### src/rtl/id_ex_pipe_reg.sv
// rtl/id_ex_pipe_reg.sv - ID/EX pipeline register with 2-entry skid buffer, flush and registered decode
module id_ex_pipe_reg #(
  parameter int DATA_WIDTH      = 32,
  parameter int REG_ADDR_WIDTH  = 5,
  parameter int OPCODE_WIDTH    = 6,
  parameter int STALL_CNT_WIDTH = 16
) (
  input  logic                       Clk,
  input  logic                       Reset,
  input  logic                       FlushRegisters,
  input  logic                       InValid,
  output logic                       InReady,
  input  logic [DATA_WIDTH-1:0]      PC_Plus_4_in,
  input  logic [DATA_WIDTH-1:0]      ReadData1_in,
  input  logic [DATA_WIDTH-1:0]      ReadData2_in,
  input  logic [DATA_WIDTH-1:0]      SignExtend_in,
  input  logic [REG_ADDR_WIDTH-1:0]  Rs_in,
  input  logic [REG_ADDR_WIDTH-1:0]  Rt_in,
  input  logic [REG_ADDR_WIDTH-1:0]  Rd_in,
  input  logic [OPCODE_WIDTH-1:0]    OpCode_in,
  output logic                       OutValid,
  input  logic                       OutReady,
  output logic [DATA_WIDTH-1:0]      PC_Plus_4_out,
  output logic [DATA_WIDTH-1:0]      ReadData1_out,
  output logic [DATA_WIDTH-1:0]      ReadData2_out,
  output logic [DATA_WIDTH-1:0]      SignExtend_out,
  output logic [REG_ADDR_WIDTH-1:0]  Rs_out,
  output logic [REG_ADDR_WIDTH-1:0]  Rt_out,
  output logic [REG_ADDR_WIDTH-1:0]  Rd_out,
  output logic [OPCODE_WIDTH-1:0]    OpCode_out,
  output logic                       RegDst,
  output logic                       ALUSrc,
  output logic                       RegWrite,
  output logic                       MemRead,
  output logic                       MemWrite,
  output logic                       MemToReg,
  output logic                       Branch,
  output logic                       BranchNe,
  output logic                       IllegalOp,
  output logic [1:0]                 ALUOp,
  output logic [STALL_CNT_WIDTH-1:0] StallCount
);

  localparam int PAY_W = 4*DATA_WIDTH + 3*REG_ADDR_WIDTH + OPCODE_WIDTH;
  // {ALUOp[1:0], RegDst, ALUSrc, RegWrite, MemRead, MemWrite, MemToReg, Branch, BranchNe, IllegalOp}
  localparam int CTL_W = 11;

  typedef enum logic [1:0] {
    EMPTY = 2'd0,
    ONE   = 2'd1,
    FULL  = 2'd2
  } state_t;

  state_t                     state;
  logic [PAY_W-1:0]           in_pay, main_pay, skid_pay;
  logic [CTL_W-1:0]           in_ctl, main_ctl, skid_ctl;
  logic                       out_valid_q, in_ready_q;
  logic [STALL_CNT_WIDTH-1:0] stall_cnt;
  logic                       accept, fire;

  assign in_pay = {PC_Plus_4_in, ReadData1_in, ReadData2_in, SignExtend_in,
                   Rs_in, Rt_in, Rd_in, OpCode_in};

  assign accept = InValid & in_ready_q;
  assign fire   = out_valid_q & OutReady;

  // Decode the incoming opcode so controls are stored alongside their payload
  always_comb begin
    in_ctl = {2'b00, 8'b0000_0000, 1'b1};
    case (OpCode_in)
      OPCODE_WIDTH'(6'b000000): in_ctl = {2'b10, 8'b1_0_1_0_0_0_0_0, 1'b0};
      OPCODE_WIDTH'(6'b001000): in_ctl = {2'b01, 8'b0_1_1_0_0_0_0_0, 1'b0};
      OPCODE_WIDTH'(6'b100011): in_ctl = {2'b00, 8'b0_1_1_1_0_1_0_0, 1'b0};
      OPCODE_WIDTH'(6'b101011): in_ctl = {2'b00, 8'b0_1_0_0_1_0_0_0, 1'b0};
      OPCODE_WIDTH'(6'b000100): in_ctl = {2'b11, 8'b0_0_0_0_0_0_1_0, 1'b0};
      OPCODE_WIDTH'(6'b000101): in_ctl = {2'b11, 8'b0_0_0_0_0_0_1_1, 1'b0};
      default:                  in_ctl = {2'b00, 8'b0000_0000, 1'b1};
    endcase
  end

  // Main/skid storage FSM; reset and flush both drop every held beat and zero the outputs
  always_ff @(posedge Clk) begin
    if (Reset || FlushRegisters) begin
      state       <= EMPTY;
      main_pay    <= '0;
      main_ctl    <= '0;
      skid_pay    <= '0;
      skid_ctl    <= '0;
      out_valid_q <= 1'b0;
      in_ready_q  <= 1'b1;
    end else begin
      case (state)
        EMPTY: begin
          if (accept) begin
            main_pay    <= in_pay;
            main_ctl    <= in_ctl;
            out_valid_q <= 1'b1;
            state       <= ONE;
          end
        end
        ONE: begin
          if (fire && accept) begin
            main_pay <= in_pay;
            main_ctl <= in_ctl;
          end else if (fire) begin
            out_valid_q <= 1'b0;
            state       <= EMPTY;
          end else if (accept) begin
            skid_pay   <= in_pay;
            skid_ctl   <= in_ctl;
            in_ready_q <= 1'b0;
            state      <= FULL;
          end
        end
        FULL: begin
          if (fire) begin
            main_pay   <= skid_pay;
            main_ctl   <= skid_ctl;
            in_ready_q <= 1'b1;
            state      <= ONE;
          end
        end
        default: begin
          state       <= EMPTY;
          out_valid_q <= 1'b0;
          in_ready_q  <= 1'b1;
        end
      endcase
    end
  end

  // Saturating count of back-pressured cycles; only reset clears it, flush does not
  always_ff @(posedge Clk) begin
    if (Reset) begin
      stall_cnt <= '0;
    end else if (out_valid_q && !OutReady && !(&stall_cnt)) begin
      stall_cnt <= stall_cnt + STALL_CNT_WIDTH'(1);
    end
  end

  assign {PC_Plus_4_out, ReadData1_out, ReadData2_out, SignExtend_out,
          Rs_out, Rt_out, Rd_out, OpCode_out} = main_pay;
  assign {ALUOp, RegDst, ALUSrc, RegWrite, MemRead, MemWrite, MemToReg,
          Branch, BranchNe, IllegalOp} = main_ctl;
  assign OutValid   = out_valid_q;
  assign InReady    = in_ready_q;
  assign StallCount = stall_cnt;

endmodule

### config.mk
export PLATFORM = asap7
export DESIGN_NAME = id_ex_pipe_reg
export DESIGN_NICKNAME = d
export VERILOG_FILES = /design/src/rtl/id_ex_pipe_reg.sv
export SDC_FILE = /design/constraint.sdc
export NUM_CORES = 1
export LEC_CHECK = 0
export CAP_MARGIN = 5
export CORE_MARGIN = 2
export CORE_UTILIZATION = 30
export CORNER = BC
export DETAILED_ROUTE_END_ITERATION = 12
export DONT_BUFFER_PORTS = 1
export GPL_TIMING_DRIVEN = 1
export HOLD_SLACK_MARGIN = 8.0
export SYNTH_ARGS = -nofsm -noshare
export SYNTH_HDL_FRONTEND = slang
export SYNTH_SLANG_ARGS = --single-unit
export TNS_END_PERCENT = 100
### constraint.sdc
# times in ps, capacitances in fF
create_clock -name Clk -period 271 [get_ports Clk]
set_clock_uncertainty 15 [all_clocks]
set_input_delay 54.2 -clock Clk [delete_from_list [all_inputs] [get_ports Clk]]
set_output_delay 54.2 -clock Clk [all_outputs]
set_load 1 [all_outputs]
After elaboration in Yosys (flattened, before gate mapping)
Cells that the tools add are included.

word-level totals
  ROM bits = 0
  input bits = 154
  RAM bits = 0
  latch bits = 0
  output and inout port bits = 178
  register bits = 340
  word-level logic and storage cells = 69
  memories = 0

cells by class
  div/mod/pow operators = 0
  equal/unequal tests = 15
  shift-type cells = 0
  reductions and logical operators = 15
  muxes and demuxes = 24
  add/subtract/negate cells = 1
  multiply operators = 0
  bitwise logic cells = 6
  $lt $le $gt $ge = 0

operator list
  operator                                                               count
  149-bit two-way mux                                                    3
  149-bit one-hot mux with 3 select lines                                1
  11-bit one-hot mux with 6 select lines                                 1
  11-bit two-way mux                                                     3
  11-bit one-hot mux with 3 select lines                                 1
  16-bit by 1-bit adder with 16-bit output, second input constant        1
  16-bit AND reduction                                                   1
  4-bit AND reduction                                                    4
  2-bit != test, second input constant                                   7
  6-bit by 3-bit equality test with 1-bit output, second input constant  2
  6-bit equality test, second input constant                             2
  2-bit two-way mux                                                      5
  1-bit two-way mux                                                      7
  6-bit by 4-bit equality test with 1-bit output, second input constant  1
  6-bit zero test                                                        1
  1-bit one-hot mux with 3 select lines                                  2
  2-bit one-hot mux with 3 select lines                                  1
  5-bit AND reduction                                                    1
  1-bit NOT                                                              4
  1-bit logical AND                                                      3
  3-bit != test, second input constant                                   1
  3-bit nonzero test                                                     1
  1-bit AND                                                              2
  2-bit by 1-bit equality test with 1-bit output, second input constant  1
  4 further kinds                                                        5

Logic depth before layout (Yosys ltp)
Gate-level depths: netlist (run 1).

  word-level depth = 5
  gate-level depth with buffers = 9
  mapped depth without buffers = 5

Worst setup path before layout (run 1)
Ideal clock, no wire load.

  path kind = register to register
  from = register state[1]
  to = register main_pay[3]
  setup time = 15.1 ps
  path buffers = 2
  data required time = 240.9 ps
  cell stages (with the launch flop) = 8
  arrival time = 189.3 ps
  period minus slack after synthesis = 219.3 ps
  path slack = 51.7 ps
  cell sequence = DFFHQNx1 -> INVx2 -> OR3x1 -> OAI21x1 -> BUFx3 -> BUFx3 -> OA211x2 -> OA21x2

between the ends
  longest elaborated chain between the ends = 3
  elaborated cells on any way between the ends = 9
  those cells by class = 5 x eq/ne; 1 x mux; 3 x reduce/logical

RTL lines
  item                                                                          RTL line  RTL
  start: declaration                                                            54        state_t state;
  start signal: assignment                                                      84        state <= EMPTY;
  start signal: assignment                                                      98        state <= ONE;
  start signal: assignment                                                      107       state <= EMPTY;
  2-bit by 1-bit equality test with 1-bit output, or another cell as far along  92        case (state)
  2-bit != test (no line) / 3-bit nonzero test (equally long branches)          -
  4-bit AND reduction (no line)                                                 -
  end signal: assignment                                                        95        main_pay <= in_pay;
  end signal: assignment                                                        103       main_pay <= in_pay;
  end signal: assignment                                                        117       main_pay <= skid_pay;
  end: declaration                                                              55        logic [PAY_W-1:0] in_pay, main_pay, skid_pay;

Parallel ways exist; a longest one is shown, timed or not.
A chain may end at the register's enable or synchronous reset.

Worst setup path after layout (run 1)
  from = register in_ready_q (netlist: InReady)
  to = register skid_pay[20]

between the ends
  longest elaborated chain between the ends = 4

RTL lines
  item                             RTL line  RTL
  start: declaration               57        logic out_valid_q, in_ready_q;
  start signal: assignment         90        in_ready_q <= 1'b1;
  start signal: assignment         111       in_ready_q <= 1'b0;
  start signal: assignment         119       in_ready_q <= 1'b1;
  1-bit AND *                      64        assign accept = InValid & in_ready_q;
  1-bit logical AND                102       if (fire && accept) begin
  1-bit NOT (no line)              -
  4-bit AND reduction (no line) *  -
  end signal: assignment           109       skid_pay <= in_pay;
  end: declaration                 55

Mark *: on every way between the ends. The rest lies on a longest branch, timed or not.

==> reports/metrics.yaml, run 1 <==
synth_warnings: 1
synth_area_um2: 222.3
synth_compound_area_share_pct: 25.52
grt_pass1_vias: 15000
drive_above_1_share_pct: 57.25
drt_wl_total_um: 5890
firstDrtPassIters: 4
initial_utilization_pct: 30.32
ys_seq_elements: 338
synth-simple-area-share_pct: 21.17
cts.sinks: 338
hpwl_um: 4013
drc: 0
vias: 16920
synthAdderAreaFrac_pct: 0
wire_per_inst_um: 2.432
hp-class: "input port to register"
final_common_cell: "BUFx2"
port_buffers: 0
synthXorXnorAreaFrac_pct: 0.2295
seq_area_frac_synth_pct: 44.33
grtUsageTotal_pct: 6.767
syn_area_per_cell_um2: 0.1294
arrival_ps: 294
design_area_um2: 270.9
final_cell_mix: "BUFx2, DFFHQNx1, OA211x2"
htreeDepth: 1
synth.largest_area_cell: "DFFHQNx1"
globalplace.congestion: 0.5419
cap_violations: 0
grt_max_degree: 44
max_freq_mhz: 3978
root_buffer: "BUFx8"
ios: 332
cts_tree: "done"
path_max_fanout: 36
insertion_delay_ps: 67
end_kind: "register"
setup_viol: 0
first_iter_violations: 450
cp.required_ps: 314
numCtsBuffers: 19
finalCritPeriodShare_pct: 92.77
min_period_ps: 251.4
yosys.cell_types.count: 29
num_rows: 100
final_antenna_net_count: 0
cts-resized-gates: 0
powerDensity_mw_per_mm2: 14790
die_x_um: 31.22
core-area_um2: 733.4
synth_cells: 1718
synth_comb_area_leader: "compound AO/OA/AOI/OAI gates"
grt-ovfl-total: 0
grt_pass1_wl_um: 8605
worst_slew_pin_slew_ps: 92.33
slew_headroom_pct: 71.15
layout.nets: 2313
clockBufferDepth: 3
postCtsSetupRepairBufs: 0
placed_area_um2: 226.0
die-area_um2: 974.9
n_antenna_cell: 0
p_leak_nw: 185.9
hold_viol_final: 0
total_power_mw: 4.007
slew_violations: 0
critPathLaunchType: "register"
vias_per_cell: 6.986
path_clk_slew_ps: 18
die_h_um: 31.22
syn_to_final_growth_pct: 21.83
synth_top_area_share_pct: 44.33
synth_fp_nets: 1872
status: "finished clean"
final.setup.tns_ps: 0
synthTopCellsByArea: "DFFHQNx1, OA211x2, NAND2x1"
path_class: "register to register"
irDropWorstVdd_mv: 10.27
postCtsHoldBufs: 386
rsz0062_at_grt: "no"
-- synth_stat cells --
master and instances:
BUFx3 21, BUFx2 122, NOR2x1 8, AO21x1 12
OR5x1 2, OAI21x1 6, OR4x2 2, AO32x1 5
NAND2x2 1, OR2x2 3, AND4x1 1, OR4x1 9
BUFx6f 2, NAND2x1 316, AND2x2 158, AOI21x1 2
OR3x2 2, INVx2 2, OR3x1 17, INVx1 190
AND3x2 1, OA21x2 157, XNOR2x1 2, AOI211x1 6
AND3x1 14, DFFHQNx1 338, OA211x2 317, AO22x1 1
XNOR2x2 1
-- metal layers --
metal	wire length, µm	track usage (%)	share of wire [%]
M6	3	0	0.051
M5	284	1.636	4.8
M7	0	0	0
M3	2666	12.97	45
M2	2263	15.42	38
M4	672	3.131	11
-- cells by family (layout without fill, tap and decap cells) --
logic type,count (synthesis),after routing
AO/OA/AOI/OAI,506,506
flip-flops,338,338
buffers and inverters,337,790
AND/OR/NAND/NOR,534,534
XOR/XNOR,3,3
-- worst paths after layout --
path,start,to,slack [ps],depth (start not counted)
worst max-delay path,InReady,skid_pay[20],20,8
worst min-delay path,ReadData1_in[2],skid_pay[87],12,4
worst max register to register,InReady,skid_pay[20],20,8
worst min register to register,main_ctl[8],main_ctl[8],26,1
-- layout make-up --
class	count	area [µm²]
clock buffer	29	7.975
sequential	338	98.56
timing repair buffer	565	43.51
clock inverter	4	0.6124
tap	251	7.319
fill	3134	462.5
inverter	192	8.427
multi-input combinational	1043	104.5
-- worst max-delay path, stage by stage, from the launching register on --
cell	delay, ps
DFFHQNx1	41
INVx1	22
AND3x1	34
NAND2x2	12
BUFx6f	22
BUFx6f	28
NAND2x1	14
OA211x2	21
BUFx2	13
-- registers in the layout, indices dropped and copies added, names as in the netlist --
name,cells
main_ctl,10
StallCount,16
skid_ctl,10
state,2
main_pay,149
skid_pay,149
InReady,1
OutValid,1
-- power breakdown --
part	internal [mW]	leakage, nW	total, mW	switching, mW
clock	0.839	8.20	1.53	0.695
sequential	1.94	55.5	1.96	0.0216
combinational	0.269	122	0.510	0.241
-- metrics by stage --
step / instances / utilization, % / hold WS [ps] / setup slack, ps
floorplan: 1718 / - / 24.00 / 51.68
global placement: 1891 / 30.82 / 25.44 / 31.60
detailed placement: 1891 / 30.82 / 25.53 / 31.66
CTS: 2310 / 35.82 / -6.711 / 24.54
global route: 2422 / 36.94 / 7.859 / 10.18
finish: 2422 / 36.94 / 12.43 / 19.59
Power figures use the tool's default switching activity.
==> run 2: changes to the inputs <==
--- a/config.mk
+++ b/config.mk
@@ -13,6 +13,7 @@
 export DONT_BUFFER_PORTS = 1
 export GPL_TIMING_DRIVEN = 1
 export HOLD_SLACK_MARGIN = 8.0
+export RECOVER_POWER = 50
 export SYNTH_ARGS = -nofsm -noshare
 export SYNTH_HDL_FRONTEND = slang
 export SYNTH_SLANG_ARGS = --single-unit
==> constraint.sdc (replaced) <==
# times in ps, capacitances in fF
create_clock -name Clk -period 271 [get_ports Clk]
set_clock_uncertainty 15 [all_clocks]
set_input_delay 27.1 -clock Clk [delete_from_list [all_inputs] [get_ports Clk]]
set_output_delay 27.1 -clock Clk [all_outputs]
set_load 1 [all_outputs]
==> run 2 against run 1 <==
Against the previous run:
- highest routed layer unchanged
- non-clock buffer count grew 343
- the run now ends with hold timing unresolved
- critical path depth increased by 2
- total power increased by 1.0%
- critical endpoint is now skid_pay[148]
- core utilization rose by 3.3 points
- sequential share of layout area decreased by 3.0 points
- critical path type unchanged
==> reports/metrics.yaml, run 2 (synthesized netlist as in run 1, its figures left out) <==
powerDensity_mw_per_mm2: 13710
crit_cells: 10
wire_per_inst_um: 2.249
core-area_um2: 733.4
numPlacedInstances: 1884
hp-class: "input port to register"
n_antenna_cell: 0
rr_startpoint: "InReady"
fin_util_pct: 40.25
crit_path_top_delay_cell: "DFFHQNx1"
port_buffers: 0
hpwl_um: 3930
path_common_cell: "BUFx2"
drt_wl_total_um: 6215
cts-resized-gates: 0
htreeDepth: 1
grt_pass1_vias: 15080
violations: "hold timing"
worst_slew_pin_slew_ps: 99.35
numCtsBuffers: 20
first_iter_violations: 499
path_clk_slew_ps: 14
hp-start: "SignExtend_in[24]"
critPathTopFamily: "buffers and inverters"
syn_to_final_growth_pct: 32.75
end_kind: "register"
place_ws_ps: 29.47
crit_start: "InReady"
die_h_um: 31.22
firstDrtPassIters: 4
total_power_mw: 4.048
final_antenna_net_count: 0
irDropWorstVdd_mv: 8.996
grtUsageTotal_pct: 6.680
cp_slowest_stage_delay_ps: 41
drive_above_1_share_pct: 63.03
cp_num_buf_inv: 6
layout.nets: 2657
p_leak_nw: 202.6
grt_max_degree: 56
num_rows: 100
path_max_fanout: 19
finalWorstSetupSlack_ps: 9.402
clockBufferDepth: 3
cp.required_ps: 316
arrival_ps: 306
root_buffer: "BUFx8"
path_cells: "INVx1 > AND3x1 > NAND2x2 > BUFx6f > BUFx3 > NAND2x1 > OA211x2 > BUFx2 > BUFx2 > BUFx2"
m2_length_um: 2261
max_freq_mhz: 3823
vias: 18640
initial_utilization_pct: 30.32
timing.hold.ws_ps: -22.61
setup_viol: 0
finalCritPeriodShare_pct: 96.53
die_x_um: 31.22
cts.sinks: 338
die-area_um2: 974.9
finalNonFillerCells: 2764
cts_tree: "done"
grt_pass1_wl_um: 8506
cap_violations: 0
final_common_cell: "BUFx2"
r2r-end: "skid_pay[148]"
slew_headroom_pct: 68.95
critPathLaunchType: "register"
min_period_ps: 261.6
insertion_delay_ps: 73
hold_viol_final: 71
wl_m3_um: 2948
drc: 0
globalplace.congestion: 0.5419
path_class: "register to register"
reg2reg_slack_ps: 9
wl_m4_um: 701
slew_violations: 0
ios: 332
final_cell_mix: "BUFx2, DFFHQNx1, OA211x2"
vias_per_cell: 6.742
crit_path_end: "skid_pay[148]"
status: "finished with violations"
grt-ovfl-total: 0
ff2ff_path_depth: 10
n_fill_cell: 3207
run 2: tightest hold or removal path: stages:
cell     delay (ps)
BUFx2            12
OA211x2          21
BUFx2            13
run 2: power breakdown:
group          leakage, nW  internal, mW  switching, mW
combinational          139         0.331          0.263
sequential            55.5          1.94         0.0218
clock                 7.75         0.777          0.712
run 2: cell type report:
cell class / count / area (µm²) / share of cell area (%)
clock buffer: 27 / 7.348 / 2.490
timing repair buffer: 908 / 68.10 / 23.07
sequential: 338 / 98.56 / 33.39
multi-input combinational: 1043 / 104.4 / 35.38
tap: 251 / 7.319 / 2.480
inverter: 192 / 8.427 / 2.855
clock inverter: 5 / 0.9769 / 0.3309
run 2: how the worst min path moves through the flow:
stage / depth (start not counted) / slack (ps) / endpoint
final: 3 / -23 / skid_pay[45]
after detailed placement: 1 / 9 / StallCount[6]
after CTS: 2 / -45 / skid_pay[120]
after floorplan: 1 / 7 / StallCount[6]
after global routing: 3 / -27 / skid_pay[45]
after global placement: 1 / 9 / StallCount[6]
run 2: per-layer routing:
metal | GRT usage (%) | part of all wire, % | vias to the layer above
M6 | 0 | 0.032 | 0
M1 | - | - | 7296
M3 | 12.90 | 47 | 1165
M2 | 14.76 | 36 | 9948
M5 | 2.049 | 4.8 | 2
M4 | 3.045 | 11 | 225
M7 | 0 | 0 | -
run 2: timing repair:
item	in CTS	in global routing
setup buffers	0	0
endpoints found under the hold margin	338	299
hold buffers	387	461
run 2: through the flow:
step	setup TNS [ps]	instance area, µm²
after floorplan	0	222.3
after global placement	0	225.3
after detailed placement	0	225.3
after CTS	0	261.8
after global routing	-0.08868	295.2
final	0	295.2
==> run 3: changes to the inputs <==
==> constraint.sdc (replaced) <==
# times in ps, capacitances in fF
create_clock -name Clk -period 290 [get_ports Clk]
set_clock_uncertainty 15 [all_clocks]
set_input_delay 29 -clock Clk [delete_from_list [all_inputs] [get_ports Clk]]
set_output_delay 29 -clock Clk [all_outputs]
set_load 1 [all_outputs]
==> run 3 against run 2 <==
Against the previous run:
- wire length about the same
- hold slack better by 6.1 ps
- first-iteration DRC count rose by 4.4%
- the flow still finishes with violations (hold timing)
- combinational power decreased by 7.9%
- die area unchanged
- core utilization fell by 0.24 points
- highest routed layer is now M5
- largest power group unchanged
- critical path depth is 2 lower
==> reports/metrics.yaml, run 3 (synthesized netlist as in run 1, its figures left out) <==
status: "finished with violations"
violations: "hold timing"
ff2ff_path_depth: 8
htreeDepth: 1
vias: 18480
cts_tree: "done"
rr_startpoint: "InReady"
slew_headroom_pct: 56.86
finalWorstSetupSlack_ps: 12.95
vias_per_cell: 6.723
num_rows: 100
first_iter_violations: 521
path_class: "register to register"
finalCritPeriodShare_pct: 95.54
rsz0062_at_grt: "no"
port_buffers: 0
cp.required_ps: 332
numCtsBuffers: 19
powerDensity_mw_per_mm2: 12890
ios: 332
area.sequential_um2: 98.56
placed_area_um2: 224.6
r2r-end: "skid_pay[26]"
numPlacedInstances: 1877
hpwl_um: 3993
critPathLaunchType: "register"
slew_violations: 0
root_buffer: "BUFx8"
n_antenna_cell: 0
timing.hold.ws_ps: -16.55
cts-resized-gates: 0
die-area_um2: 974.9
arrival_ps: 319
crit_path_end: "skid_pay[26]"
final.setup.tns_ps: 0
wire_per_inst_um: 2.261
path_max_fanout: 49
grt_pass1_wl_um: 8485
finalNonFillerCells: 2748
design_area_um2: 293.4
grt_pass1_vias: 15040
hold_viol_final: 17
n_fill_cell: 3271
insertion_delay_ps: 68
grt-ovfl-total: 0
postCtsHoldBufs: 382
firstDrtPassIters: 4
setup_viol: 0
worst_slew_pin_slew_ps: 138.1
clockBufferDepth: 3
die_x_um: 31.22
crit_start: "InReady"
grtUsageTotal_pct: 6.677
irDropWorstVdd_mv: 9.579
place_ws_ps: 40.63
cap_violations: 0
drt_wl_total_um: 6214
globalplace.congestion: 0.5435
final_common_cell: "BUFx2"
reg2reg_slack_ps: 13
final_antenna_net_count: 0
end_kind: "register"
path_clk_slew_ps: 16
grt_max_degree: 62
drc: 0
min_period_ps: 277.1
multi_input_area_um2: 104.4
syn_to_final_growth_pct: 31.97
core-area_um2: 733.4
hp-class: "input port to register"
die_h_um: 31.22
max_freq_mhz: 3609
p_leak_nw: 201.2
final_cell_mix: "BUFx2, DFFHQNx1, OA211x2"
postCtsSetupRepairBufs: 0
layout.nets: 2642
initial_utilization_pct: 30.32
cts.sinks: 338
drive_above_1_share_pct: 62.76
[run 3: worst min-delay path by stage]
| stage | start | end | slack [ps] | depth (start not counted) |
|---|---|---|---|---|
| 2_1_floorplan | Reset | StallCount[6] | 9 | 1 |
| 3_3_place_gp | Reset | StallCount[6] | 11 | 1 |
| 3_5_place_dp | Reset | StallCount[6] | 11 | 1 |
| 4_1_cts | ReadData2_in[29] | skid_pay[82] | -28 | 3 |
| 5_1_grt | OpCode_in[1] | skid_pay[1] | -21 | 3 |
| 6_report | OpCode_in[1] | skid_pay[1] | -17 | 3 |
[run 3: layout make-up]
| cell class | count | share of cell area (%) |
|---|---|---|
| clock inverter | 2 | 0.06460 |
| multi-input combinational | 1043 | 35.59 |
| tap | 251 | 2.494 |
| timing repair buffer | 894 | 22.74 |
| inverter | 192 | 2.867 |
| sequential | 338 | 33.59 |
| clock buffer | 28 | 2.648 |
[run 3: metal layers]
metal,routed length [µm],global-route usage (%),vias to the layer above,part of all wire (%)
M1,-,-,7264,-
M2,2268,14.93,9868,36
M3,2965,13.20,1113,48
M4,677,2.962,230,11
M5,303,1.523,0,4.9
M6,0,0,0,0
M7,0,0,-,0
[run 3: power by group]
group	switching, mW	internal (mW)
sequential	0.0207	1.82
clock	0.637	0.762
combinational	0.243	0.304
[run 3: per-stage QoR]
stage / util (%) / power, mW
finish: 40.01 / 3.782
floorplan: - / 2.195
global route: 40.01 / 3.872
detailed placement: 30.62 / 2.230
global placement: 30.62 / 2.228
CTS: 35.51 / 3.690
[run 3: worst max-delay path, cell delays in order (launching register included)]
cell and delay [ps]:
DFFHQNx1 41, INVx1 21, AND3x1 34, NAND2x2 17
BUFx6f 21, NAND2x1 23, OA211x2 23, BUFx2 14
BUFx2 12
